$ cat src/rtl/uart_8250_wb_init.sv
// uart_8250_wb_init: Wishbone initiator that programs a uart_8250 and bridges byte streams to THR/RBR.
// Optional WB_ACK_TIMEOUT_EN: abort bus cycles that see no ACK within ACK_TIMEOUT cycles and flag bus_err.
module uart_8250_wb_init #(
  parameter logic [31:0] BASE_ADDR   = 32'h1250_0000,
  parameter int          REG_STRIDE  = 4,
  parameter logic [15:0] DIVISOR     = 16'd27,
  parameter logic [7:0]  LCR_VAL     = 8'h03,
  parameter logic [7:0]  FCR_VAL     = 8'h07,
  parameter int          ACK_TIMEOUT = 255
) (
  input  logic        CLK_I,
  input  logic        RST_I,
  output logic [31:0] ADR_O,
  output logic [31:0] DAT_O,
  input  logic [31:0] DAT_I,
  output logic        WE_O,
  output logic [3:0]  SEL_O,
  output logic        STB_O,
  input  logic        ACK_I,
  output logic        CYC_O,
  input  logic        INT_I,
  input  logic [7:0]  tx_data,
  input  logic        tx_valid,
  output logic        tx_ready,
  output logic [7:0]  rx_data,
  output logic        rx_valid,
  input  logic        rx_ready,
  output logic        init_done,
  output logic        bus_err
);
  typedef enum logic [3:0] {
    S_W_LCR_DLAB, S_W_DLL, S_W_DLM, S_W_LCR, S_W_FCR, S_W_IER,
    S_IDLE, S_RD_LSR, S_RD_RBR, S_WR_THR
  } state_t;
  state_t      r_state, w_next;
  logic        r_cyc, r_we, r_rx_valid, r_init_done;
  logic [31:0] r_adr, r_dat;
  logic [3:0]  r_sel;
  logic [7:0]  r_rx_data;
  logic [2:0]  w_off;
  logic [7:0]  w_wbyte, w_rbyte;
  logic        w_we, w_ack, w_tmo, w_unused;
  logic [31:0] w_adr;
  logic [3:0]  w_sel;
  assign w_ack    = r_cyc & ACK_I;
  assign w_adr    = BASE_ADDR + 32'(w_off) * 32'(REG_STRIDE);
  assign w_sel    = (REG_STRIDE == 4) ? 4'b0001 : 4'b0001 << w_adr[1:0];
  assign w_rbyte  = (REG_STRIDE == 4) ? DAT_I[7:0] : DAT_I[{r_adr[1:0], 3'b000} +: 8];
  assign w_unused = &{1'b0, INT_I, DAT_I};
  assign ADR_O     = r_adr;
  assign DAT_O     = r_dat;
  assign WE_O      = r_we;
  assign SEL_O     = r_sel;
  assign STB_O     = r_cyc;
  assign CYC_O     = r_cyc;
  assign tx_ready  = w_ack && r_state == S_WR_THR;
  assign rx_data   = r_rx_data;
  assign rx_valid  = r_rx_valid;
  assign init_done = r_init_done;
`ifdef WB_ACK_TIMEOUT_EN
  logic [15:0] r_tmo_cnt;
  logic        r_bus_err;
  assign w_tmo   = r_cyc && !ACK_I && r_tmo_cnt == 16'(ACK_TIMEOUT - 1);
  assign bus_err = r_bus_err;
  // count cycles spent waiting for ACK in the current bus cycle
  always_ff @(posedge CLK_I)
    if (RST_I || !r_cyc) r_tmo_cnt <= '0;
    else r_tmo_cnt <= r_tmo_cnt + 16'd1;
  // sticky record of any aborted bus cycle
  always_ff @(posedge CLK_I)
    if (RST_I) r_bus_err <= 1'b0;
    else if (w_tmo) r_bus_err <= 1'b1;
`else
  assign w_tmo   = 1'b0;
  assign bus_err = 1'b0;
`endif
  // register offset, write byte and direction of the access each state performs
  always_comb begin
    w_off   = 3'd0;
    w_wbyte = 8'h00;
    w_we    = 1'b1;
    case (r_state)
      S_W_LCR_DLAB: begin w_off = 3'd3; w_wbyte = 8'h80; end
      S_W_DLL:      w_wbyte = DIVISOR[7:0];
      S_W_DLM:      begin w_off = 3'd1; w_wbyte = DIVISOR[15:8]; end
      S_W_LCR:      begin w_off = 3'd3; w_wbyte = LCR_VAL & 8'h7F; end
      S_W_FCR:      begin w_off = 3'd2; w_wbyte = FCR_VAL; end
      S_W_IER:      w_off = 3'd1;
      S_RD_LSR:     begin w_off = 3'd5; w_we = 1'b0; end
      S_RD_RBR:     w_we = 1'b0;
      S_WR_THR:     w_wbyte = tx_data;
      default:      w_we = 1'b0;
    endcase
  end
  // advance on ACK; RX wins over TX after an LSR poll; aborted runtime accesses fall back to IDLE
  always_comb begin
    w_next = r_state;
    case (r_state)
      S_IDLE:   w_next = S_RD_LSR;
      S_RD_LSR: if (w_ack) w_next = (w_rbyte[0] && !r_rx_valid) ? S_RD_RBR :
                                    (w_rbyte[5] && tx_valid) ? S_WR_THR : S_IDLE;
      S_RD_RBR, S_WR_THR, S_W_IER: if (w_ack) w_next = S_IDLE;
      default:  if (w_ack) w_next = state_t'(r_state + 4'd1);
    endcase
    if (w_tmo && r_state inside {S_RD_LSR, S_RD_RBR, S_WR_THR}) w_next = S_IDLE;
  end
  // state register
  always_ff @(posedge CLK_I)
    if (RST_I) r_state <= S_W_LCR_DLAB;
    else r_state <= w_next;
  // bus cycle launch/termination, RX holding register and init flag
  always_ff @(posedge CLK_I) begin
    if (RST_I) begin
      r_cyc       <= 1'b0;
      r_we        <= 1'b0;
      r_adr       <= '0;
      r_dat       <= '0;
      r_sel       <= '0;
      r_rx_valid  <= 1'b0;
      r_rx_data   <= '0;
      r_init_done <= 1'b0;
    end else begin
      if (w_ack || w_tmo) r_cyc <= 1'b0;
      else if (!r_cyc && r_state != S_IDLE) begin
        r_cyc <= 1'b1;
        r_adr <= w_adr;
        r_dat <= {4{w_wbyte}};
        r_we  <= w_we;
        r_sel <= w_sel;
      end
      if (w_ack && r_state == S_RD_RBR) begin
        r_rx_data  <= w_rbyte;
        r_rx_valid <= 1'b1;
      end else if (r_rx_valid && rx_ready) r_rx_valid <= 1'b0;
      if (w_ack && r_state == S_W_IER) r_init_done <= 1'b1;
    end
  end
endmodule

$ cat config.mk
export PLATFORM = ihp-sg13g2
export DESIGN_NAME = uart_8250_wb_init
export DESIGN_NICKNAME = d
export VERILOG_FILES = /design/src/rtl/uart_8250_wb_init.sv
export SDC_FILE = /design/constraint.sdc
export NUM_CORES = 1
export LEC_CHECK = 0
export BUFFER_PORTS_ARGS = -buffer_cell sg13g2_buf_2
export CELL_PAD_IN_SITES_DETAIL_PLACEMENT = 0
export CELL_PAD_IN_SITES_GLOBAL_PLACEMENT = 1
export CORE_MARGIN = 30
export CORE_UTILIZATION = 33
export DETAILED_ROUTE_END_ITERATION = 7
export GPL_TIMING_DRIVEN = 0
export PLACE_DENSITY_LB_ADDON = 0.2
export RECOVER_POWER = 100
export SKIP_LAST_GASP = 1
export SLEW_MARGIN = 5
export SYNTH_ARGS = -nofsm -noshare
export SYNTH_HDL_FRONTEND = slang
export SYNTH_SLANG_ARGS = --single-unit
$ cat constraint.sdc
create_clock -name CLK_I -period 2.4 [get_ports CLK_I]
set_input_delay 0.24 -clock CLK_I [delete_from_list [all_inputs] [get_ports CLK_I]]
set_output_delay 0.24 -clock CLK_I [all_outputs]
set_load 0.1 [all_outputs]
==> run summary, run 1 <==
The highest clock rate is 562 MHz. The setup check on the worst reg-to-reg path leaves a slack of 0.89 ns. Height of the die: 156 µm. TritonCTS built the clock tree. Together, buffers and inverters on the worst path number 3. The count of instances resized after the clock tree is built is 0, and the number of storage elements in the synthesis netlist is 28. Register cell area after layout: 1370 µm². Critical path data arrival time: 1.54 ns.

Leaving out fill and tap cells, the most frequent cell in the layout is sg13g2_buf_1. The tools report the filler cell count as 623. Clock-pin slew was measured on the worst setup and hold paths at 0.05 ns. The mapped netlist covers 3070 µm².

The worst hold-check path type is in -> reg. The logs give 0 for the aggregate global routing overflow and 129 for the top-level port count. The tightest hold path in the finished design has a slack of 0.212 ns. The critical-path cell with the highest stage delay was sg13g2_nor3_1. The share of post-route cells with drive strength above 1 is 7.59%, and the number of library cell types mapped by synthesis is 28.

The final count of pins violating max slew came out at 0. For this run, the post-layout net count is 417. From synthesis to final layout, the design area changed by 34.8%.

For the well-tap cell count, the log shows 0. The logs give 0 for the number of diodes and 1100 µm² for the area of the multi-input gates. The clock drives 28 sinks. Setup violations remaining at the end of the flow were counted as 0. The area share of the leading cell type in the synthesized netlist came out at 44.7%.

The primary flip-flop cell chosen by synthesis mapping is sg13g2_dfrbpq_1. Setup repair after global routing left no endpoint under its margin. The post-placement cell count was 364. The cell that appears most often on the critical path is sg13g2_buf_1.

In this run the critical register-to-register path is launched from r_state[2]. The later pin in the worst-skew pair is clocked with a latency of 0.20 ns. For the worst setup path, the data required time is 2.16 ns.

The floorplan step defined a die boundary enclosing 24500 µm². After routing, the total negative slack on setup checks comes to 0 ns. The logs give 1.16 ns for the post-placement setup slack and 7750 µm for the post-DP HPWL. Counting every instance in the synthesized netlist gives 228. The length in cells of the worst reg-to-reg path was 5. The buffer depth of the longest clock path is 2.

The run finished with clean final reports. The final hold violation count was 0. The buffer cell driving the clock tree root is sg13g2_buf_4. The delay of the slowest critical-path stage is 0.37 ns, and the number of CTS-inserted buffers is 5. The CTS H-tree depth was 2; the via count of the first global-routing pass was 1693. The maximum fanout encountered on the critical timing path came out at 8. Critical setup path kind: reg -> out. The horizontal die dimension was 156 µm; the average size of a mapped cell was 13.5 µm². In this run the number of cells on the critical path is 5. For the finished layout, the period the worst path requires is 1.78 ns. The count of warnings emitted by yosys is 1, and the areal power density over the cells is 291 nW/µm².

STA classifies the critical path startpoint as a flop. Leaving out fill and tap cells, the most frequent cells in the layout are 129 x sg13g2_buf_1, 29 x sg13g2_tielo, 28 x sg13g2_dfrbpq_1, 28 x sg13g2_tiehi, 26 x sg13g2_a21oi_1. The tools report the type of element capturing the critical path as an output port. After routing the design area is 4140 µm². In this run the worst setup path terminates at tx_ready. The first global-routing pass estimated 12400 µm of wire. Across every metal layer, demand over resource in global routing totals 4.73%. The initial antenna violation count is 0, and the number of max-fanout violations in the final report is 0. The run gives 9 as the pin count of the biggest net entering global routing. The total cell area at the placement stage came out at 4190 µm². The static leakage was 312 nW. The run gives 0.00861 ns as the worst clock skew.

The final critical path takes up 74.2% of the cycle. Headroom to the max-slew limit came out at 67.5%. After detailed routing, the average wire length per cell comes to 24.1 µm. The floorplan step defined a core boundary enclosing 9070 µm². The run gives 0 as the number of maximum-capacitance violations. After floorplanning, the core was divided into 25 placement rows. Transition at the pin with the smallest max-transition slack: 0.816 ns. For the starting utilization of the core area, the log shows 33.8%. IR analysis of the VDD net gives a maximum drop of 2.22 mV.

The critical path startpoint is r_state[1]. After detailed routing, the number of remaining DRC violations is 0. The number of vias per cell after detailed routing works out to 4.41. The aggregate routed wire length was 8890 µm; the count of port buffers added during placement was 73. The post-CTS setup-driven buffer insertion count came out at 0.

The routed layout has 1629 vias. The tools report the hold buffer count at cts as 0. The critical path goes through buf_1 > buf_1 > nor3_1 > and2_1 > buf_1.

The sequential fraction of the synthesis area is 44.7%. The tools report the setup slack after layout as 0.619 ns. The capture instance of the worst register-to-register path was rx_data[4]. Once detail routing completed, the nets flagged for antenna violations numbered 0.

For the number of standard cells in the final layout excluding fillers, the log shows 369. The cell taking the most area after synthesis is sg13g2_dfrbpq_1. The detailed router finished its first iteration with 44 violations.

Count of TritonRoute iterations in the first routing pass: 4. By area the synthesized netlist is led by sg13g2_dfrbpq_1 45%, sg13g2_buf_1 15%, sg13g2_a21oi_1 7.7%. The weighted congestion at the end of routability-driven global placement is 0.534.

The cell family with the largest share of critical-path delay is buffers and inverters.
## flip-flops by register name, summed over array words and instances, names as in the netlist
signal and cells:
ADR_O 4, CYC_O 1, DAT_O 8, WE_O 1
init_done 1, r_state 4, rx_data 8, rx_valid 1
## stage by stage
stage	util (%)	power [mW]
floorplan	-	0.979
global placement	45.5	1.04
detailed placement	46.2	1.05
CTS	47.0	1.22
global route	45.6	1.25
finish	45.6	1.20
## layout make-up
| class | count | area share, % |
|---|---|---|
| Sequential cell | 28 | 33.1 |
| Multi-Input combinational cell | 121 | 26.5 |
| Timing Repair Buffer | 81 | 15.0 |
| Buffer | 69 | 12.5 |
| Tie cell | 57 | 10.0 |
| Clock buffer | 5 | 1.75 |
| Inverter | 8 | 1.05 |
## worst min-delay path by stage
stage | start | endpoint | slack, ns | depth (start not counted)
3_3_place_gp | init_done | init_done | 0.28 | 2
6_report | DAT_I[1] | rx_data[1] | 0.21 | 3
3_5_place_dp | init_done | init_done | 0.29 | 2
4_1_cts | DAT_I[2] | rx_data[2] | 0.20 | 3
2_1_floorplan | ACK_I | CYC_O | 0.33 | 1
5_1_grt | DAT_I[6] | rx_data[6] | 0.20 | 3
## worst register-to-register path, stage by stage, from the launching register on
cell,delay (ns)
sg13g2_dfrbpq_1,0.21
sg13g2_buf_1,0.09
sg13g2_buf_1,0.14
sg13g2_nor4_1,0.69
sg13g2_nand2_1,0.17
sg13g2_a21oi_1,0.09
## per-layer routing
metal   part of all wire, %  routed length, µm  global-route usage (%)
Metal2                   52               4610                    11.5
Metal3                   48               4230                    7.83
Metal4                 0.46                 41                       0
Metal5                    0                  0                       0
## report_power, final
part	switching (mW)	total, mW	internal (mW)
registers	0.00978	0.660	0.650
clock network	0.0999	0.177	0.0773
logic	0.305	0.366	0.0606
## cell usage after synthesis, types with 2 or more instances
cell / number
sg13g2_buf_1: 63
sg13g2_a21oi_1: 26
sg13g2_and2_1: 4
sg13g2_nor2_1: 14
sg13g2_o21ai_1: 12
sg13g2_a21o_1: 2
sg13g2_nand2_1: 24
sg13g2_nor2b_1: 3
sg13g2_or2_1: 2
sg13g2_nand4_1: 3
sg13g2_a22oi_1: 3
sg13g2_nand3_1: 6
sg13g2_inv_1: 8
sg13g2_nand2b_1: 7
sg13g2_buf_2: 5
sg13g2_a221oi_1: 5
sg13g2_nor3_1: 3
sg13g2_dfrbpq_1: 28
## kinds of logic after synthesis
family | share of synthesized area, %
buf+inv | 18.6
simple gates | 20.3
compound gates | 15.5
flops | 44.7
other cells | 0.473
xor+xnor | 0.473
Note: power is estimated with default switching activity, not from simulation.
==> run 2, diff against run 1 <==
Settings changed: CORE_UTILIZATION 33 to 31.
Clock period 2.4 ns to 1.8 ns, I/O delays scaled along.
==> run summary, run 2 (synthesized netlist as in run 1, its figures left out) <==
The clock sink count came out at 28 (unchanged). The worst clock skew is 0.00561 ns (was 0.00861 ns). The run gives 369 (unchanged) as the number of standard cells in the final layout excluding fillers. Count of TritonRoute iterations in the first routing pass: 4 (unchanged).

For the worst relative slew slack, the log shows 82.1% (was 67.5%). Total of endpoints with negative setup slack in the final report: 0 (unchanged). The final hold violation count is 0 (unchanged), and the delay of the slowest critical-path stage is 0.23 ns (was 0.37 ns).

Post-DP HPWL: 7630 µm (was 7750 µm). The end-of-flow core utilization is 42.8% (was 45.6%), and the horizontal die dimension is 160 µm (was 156 µm). The number of CTS-inserted buffers is 5 (unchanged). Critical-path cell with the highest stage delay: sg13g2_nor3_2 (was sg13g2_nor3_1). The post-placement setup slack was 0.596 ns (was 1.16 ns).

Areal power density over the cells: 385 nW/µm² (was 291 nW/µm²). For the final count of pins violating max slew, the log shows 0 (unchanged). The type of element capturing the critical path was an output port (unchanged).

The logs give 55 µm (was 41 µm) for the total Metal4 wirelength after detailed routing and 0 (unchanged) for the post-route antenna net violation count. Critical path's most frequent cell: sg13g2_buf_1 (unchanged). The tools report the worst-skew pair later-pin latency as 0.20 ns (about the same). The logs give 1.60 mW (was 1.20 mW) for the overall power consumption and 14.7% (about the same) for the clock network power share. The portion of total power attributed to combinational logic was 30.4% (about the same).

TritonCTS built the clock tree. The tools report the buffer cell driving the clock tree root as sg13g2_buf_4 (unchanged). The worst path needs 1.42 ns of the cycle, external delays included. The tools report the sequential share of power as 54.9% (was 54.8%).

The tools report the area of the die as 25400 µm² (was 24500 µm²). The critical setup path kind is reg -> out (unchanged). For the total internal power, the log shows 1.05 mW (was 0.788 mW). Setup repair after global routing left no endpoint under its margin. For the aggregate routed wire length, the log shows 8700 µm (was 8890 µm). For the Metal2 routed wirelength after detailed routing, the log shows 4060 µm (was 4610 µm).

Hold slack: 0.152 ns (was 0.212 ns). The tools report the element type at the critical path start as a flop (unchanged). The number of vias per cell after detailed routing was 4.48 (was 4.41); the number of maximum-capacitance violations was 0 (unchanged). The share of post-route cells with drive strength above 1 works out to 8.40% (was 7.59%). The buffer depth of the longest clock path is 2 (unchanged). The post-layout instance area was 4160 µm² (was 4140 µm²); the weighted congestion at the end of routability-driven global placement was 0.579 (was 0.534). The logs give 9720 µm² (was 9070 µm²) for the placeable core area and 2 (unchanged) for the CTS H-tree depth. The cell family with the largest share of critical-path delay is buffers and inverters (unchanged). The initial antenna violation count was 0 (unchanged); the clock-pin slew on the worst setup and hold paths was 0.05 ns (about the same).

The detailed-routed wire length on Metal3 came out at 4590 µm (was 4230 µm). The total cell area at the placement stage was 4190 µm² (unchanged); the global-route usage over all layers was 4.56% (was 4.73%). The run gives 347 nW (was 312 nW) as the static leakage.

Static timing analysis puts the maximum clock frequency at 705 MHz. The switching power as a share of total power was 34.4% (was 34.5%). The tools report the power spent charging and discharging nets as 0.551 mW (was 0.415 mW). The setup slack after layout is 0.382 ns (was 0.619 ns), and the post-route DRC violation count is 0 (unchanged). Number of max-fanout violations in the final report: 0 (unchanged). The via count of the first global-routing pass was 1760 (was 1693). The run gives 0 ns (unchanged) as the total negative setup slack. The post-placement cell count was 364 (unchanged). The first-pass GRT wire length is 12600 µm (was 12400 µm). Ordered list of cells on the worst path: buf_1 > buf_1 > nor3_2 > and2_1 > buf_2 (was buf_1 > buf_1 > nor3_1 > and2_1 > buf_1). Commonest non-fill, non-tap cells in the layout: 128 x sg13g2_buf_1, 29 x sg13g2_tielo, 28 x sg13g2_dfrbpq_1, 28 x sg13g2_tiehi, 26 x sg13g2_a21oi_1 (was 129 x sg13g2_buf_1, 29 x sg13g2_tielo, 28 x sg13g2_dfrbpq_1, 28 x sg13g2_tiehi, 26 x sg13g2_a21oi_1). The tools report the total number of nets in the final design as 417 (unchanged).

For the top-level port count, the log shows 129 (unchanged). The run gives 1.24 ns (was 1.54 ns) as the critical path data arrival time. The pin count of the biggest net entering global routing came out at 9 (unchanged).

The aggregate global routing overflow came out at 0 (unchanged). The height of the die was 160 µm (was 156 µm); the final clock period utilization by the worst path was 78.8%. The tools report the required arrival time at the worst endpoint as 1.62 ns (was 2.16 ns).

The count of port buffers added during placement is 73 (unchanged), and the number of diodes is 0 (unchanged). The maximum fanout encountered on the critical timing path works out to 8 (unchanged). Synthesis-to-finish area growth: 35.5% (was 34.8%). The count of routing violations after the opening detailed-route iteration was 57 (was 44).

The number of cell rows is 26 (was 25). The well-tap cell count is 0 (unchanged), and the post-CTS setup-driven buffer insertion count is 0 (unchanged). Commonest non-fill, non-tap cell in the layout: sg13g2_buf_1 (unchanged).

The flow ran to the end, and the final reports show no timing, DRC or antenna violations. The count of buffering cells on the critical path with inverters included works out to 3 (unchanged). The hold buffer count at cts was 0 (unchanged). Transition at the pin with the smallest max-transition slack: 0.449 ns (was 0.816 ns). The via total after detailed routing was 1653 (was 1629); the detailed-route wire length per cell was 23.6 µm (was 24.1 µm). The run gives 31.6% (was 33.8%) as the starting utilization of the core area.

The tools report the count of instances resized after the clock tree is built as 0 (unchanged). The peak supply drop is 4.04 mV (was 2.22 mV). The worst hold-check path type was in -> reg (unchanged).
[run 2: cell count changes in the layout (fill, tap and decap cells not counted)]
cell           previous run  this run
sg13g2_buf_1            129       128
sg13g2_buf_2             20        21
sg13g2_nor3_1             4         3
sg13g2_nor3_2             0         1
sg13g2_nor4_1             1         0
sg13g2_nor4_2             0         1
[run 2: area by class of cell]
class	instances	area, µm²
fill	693	5560
clock buffer	5	72.6
multi-input combinational	121	1110
inverter	8	43.5
tie	57	414
sequential	28	1370
timing repair buffer	81	624
buffer	69	519
[run 2: per-layer routing]
metal	global-route usage (%)	part of all wire (%)	vias to the layer above
Metal2	9.46	47	697
Metal1	-	-	944
Metal4	0	0.63	0
Metal3	8.78	53	12
Metal5	0	0	-
[run 2: worst reg2reg max path: cells and delay by family (launching register included)]
family,cells,stage delay (ns)
compound gates,1,0.08
buf+inv,2,0.24
flops,1,0.20
simple gates,2,0.52
[run 2: worst paths after layout]
check | cells after the start | to | start | slack [ns]
worst min-delay path | 3 | rx_data[2] | DAT_I[2] | 0.15
worst min register to register | 2 | init_done | init_done | 0.30
worst max register to register | 5 | rx_data[3] | r_state[1] | 0.63
worst max-delay path | 5 | tx_ready | r_state[1] | 0.38
[run 2: power by group through the flow]
stage	Combinational, mW	Clock [mW]	Sequential, mW
global route	0.515	0.264	0.881
floorplan	0.346	0	0.959
global placement	0.497	0	0.892
finish	0.488	0.235	0.879
detailed placement	0.501	0	0.893
CTS	0.502	0.245	0.880
==> run 3, diff against run 2 <==
Settings changed: CORE_UTILIZATION 31 to 28.
Clock period 1.8 ns to 1.2 ns, I/O delays scaled along.
==> run summary, run 3 (synthesized netlist as in run 1, its figures left out) <==
The flow ran to the end, and the final reports show no timing, DRC or antenna violations. The run gives 7680 µm (was 7630 µm) as the post-DP HPWL. The tools report the buffer cell driving the clock tree root as sg13g2_buf_4 (unchanged). The number of maximum-capacitance violations was 0 (unchanged); the total cell area at the placement stage was 4190 µm² (unchanged). The hold buffer count at cts is 0 (unchanged). The count of TritonRoute iterations in the first routing pass came out at 4 (unchanged).

The well-tap cell count is 0 (unchanged). The clock sink count was 28 (unchanged); the number of diodes was 0 (unchanged). The area of the die is 27100 µm² (was 25400 µm²), and the starting utilization of the core area is 28.9% (was 31.6%). The worst relative slew slack came out at 82.2% (was 82.1%). The post-route DRC violation count was 0 (unchanged). The run gives 4210 µm² (was 4160 µm²) as the post-layout instance area. Setup repair after global routing could not meet its margin everywhere. The top-level port count is 129 (unchanged), and the total of endpoints with negative setup slack in the final report is 0 (unchanged).

Static timing analysis puts the maximum clock frequency at 897 MHz. The share of post-route cells with drive strength above 1 works out to 9.38% (was 8.40%). Pin count of the biggest net entering global routing: 9 (unchanged). The placeable core area was 10600 µm² (was 9720 µm²); the number of cell rows was 27 (was 26).

The run gives 4.39% (was 4.56%) as the global-route usage over all layers. The final hold violation count came out at 0 (unchanged). The count of port buffers added during placement was 73 (unchanged); the peak supply drop was 6.67 mV (was 4.04 mV). The worst hold-check path type was in -> reg (unchanged). The count of buffering cells on the critical path with inverters included works out to 3 (unchanged). The type of element capturing the critical path is an output port (unchanged). The aggregate global routing overflow is 0 (unchanged), and the synthesis-to-finish area growth is 37.1% (was 35.5%). The run gives 405 nW (was 347 nW) as the static leakage. The aggregate routed wire length came out at 8920 µm (was 8700 µm). Critical-path cell with the highest stage delay: sg13g2_dfrbpq_1 (was sg13g2_nor3_2).

The total negative setup slack is 0 ns (unchanged), and the post-route antenna net violation count is 0 (unchanged). The buffer depth of the longest clock path was 2 (unchanged); the via total after detailed routing was 1641 (was 1653). The critical setup path kind is reg -> out (unchanged). The areal power density over the cells is 571 nW/µm² (was 385 nW/µm²). The required arrival time at the worst endpoint was 1.08 ns (was 1.62 ns); the number of CTS-inserted buffers was 5 (unchanged). The height of the die was 165 µm (was 160 µm); the number of vias per cell after detailed routing was 4.40 (was 4.48). The horizontal die dimension was 165 µm (was 160 µm).

The element type at the critical path start is a flop (unchanged). Cell family with the largest share of critical-path delay: buffers and inverters (unchanged). The critical path's most frequent cell was sg13g2_buf_2 (was sg13g2_buf_1). The run gives 421 (was 417) as the total number of nets in the final design. The run gives 12700 µm (was 12600 µm) as the first-pass GRT wire length. The initial antenna violation count came out at 0 (unchanged). Commonest non-fill, non-tap cells in the layout: 128 x sg13g2_buf_1, 29 x sg13g2_tielo, 28 x sg13g2_dfrbpq_1, 28 x sg13g2_tiehi, 26 x sg13g2_a21oi_1 (unchanged). The transition at the pin with the smallest max-transition slack was 0.447 ns (was 0.449 ns); the final critical path time including I/O delays and setup was 1.12 ns.

The final count of pins violating max slew was 0 (unchanged). The detailed-route wire length per cell works out to 23.9 µm (was 23.6 µm). The critical path data arrival time was 1.00 ns (was 1.24 ns). The final clock period utilization by the worst path works out to 92.9%.

The tools report the worst-skew pair later-pin latency as 0.19 ns (was 0.20 ns). Maximum fanout encountered on the critical timing path: 8 (unchanged). Ordered list of cells on the worst path: buf_2 > buf_2 > nor3_2 > and2_1 > buf_4 (was buf_1 > buf_1 > nor3_2 > and2_1 > buf_2). The tools report the via count of the first global-routing pass as 1760 (unchanged).

TritonCTS built the clock tree. The number of max-fanout violations in the final report is 0 (unchanged), and the worst clock skew is 0.00338 ns (was 0.00561 ns). The CTS H-tree depth is 2 (unchanged), and the delay of the slowest critical-path stage is 0.20 ns (was 0.23 ns). The clock-pin slew on the worst setup and hold paths was 0.05 ns (about the same); the count of routing violations after the opening detailed-route iteration was 42 (was 57). The commonest non-fill, non-tap cell in the layout is sg13g2_buf_1 (unchanged). The run gives 0.533 (was 0.579) as the weighted congestion at the end of routability-driven global placement.
## run 3: cell count changes in the layout (fill, tap and decap cells not counted), sizes merged
cell  change
buf       +4
## run 3: path summary, 6_finish.rpt
check	start	end	slack [ns]	cells after the start
min reg2reg	init_done	init_done	0.30	2
max reg2reg	CYC_O	r_state[1]	0.10	6
max	r_state[1]	tx_ready	0.08	5
min	DAT_I[7]	rx_data[7]	0.09	3
## run 3: per-stage QoR
stage	total power, mW	utilization (%)	cells	setup WS (ns)	hold WS (ns)
3_5_place_dp	2.09	39.4	364	0.0210	0.291
3_3_place_gp	2.08	38.9	356	0.114	0.280
5_1_grt	2.50	39.6	373	-0.0137	0.0818
4_1_cts	2.45	40.2	370	0.00893	0.0822
2_1_floorplan	1.96	-	283	0.00130	0.209
6_report	2.40	39.6	373	0.0846	0.0931
## run 3: where the power goes
part	switching, mW	internal, mW	total [mW]
Combinational	0.610	0.124	0.734
Clock	0.195	0.155	0.350
Sequential	0.0196	1.30	1.32
Total	0.824	1.58	2.40
## run 3: worst reg2reg max path: cells and delay by family, from the launching register on
| kind | cells | stage delay, ns |
|---|---|---|
| flops | 1 | 0.24 |
| simple gates | 1 | 0.16 |
| compound gates | 3 | 0.29 |
| buf+inv | 2 | 0.29 |
## run 3: area by class of cell
type                       instances  area, µm²
buffer                            69        521
multi-input combinational        121       1110
clock buffer                       5       72.6
timing repair buffer              85        679
fill                             750       6420
tie                               57        414
sequential                        28       1370
inverter                           8       43.5
## run 3: repair_timing
| action | in CTS | in global routing |
|---|---|---|
| pin swaps | 2 | 2 |
| setup buffers | 1 | 3 |
| resized for setup | 1 | 3 |
| gates cloned | 0 | 0 |
| endpoints found under the hold margin | 0 | 0 |
| endpoints found under the setup margin | 6 | 13 |
## run 3: routing by layer
metal / routed length (µm) / track usage [%]
Metal2: 4340 / 9.60
Metal3: 4560 / 8.10
Metal4: 25 / 0
Metal5: 0 / 0
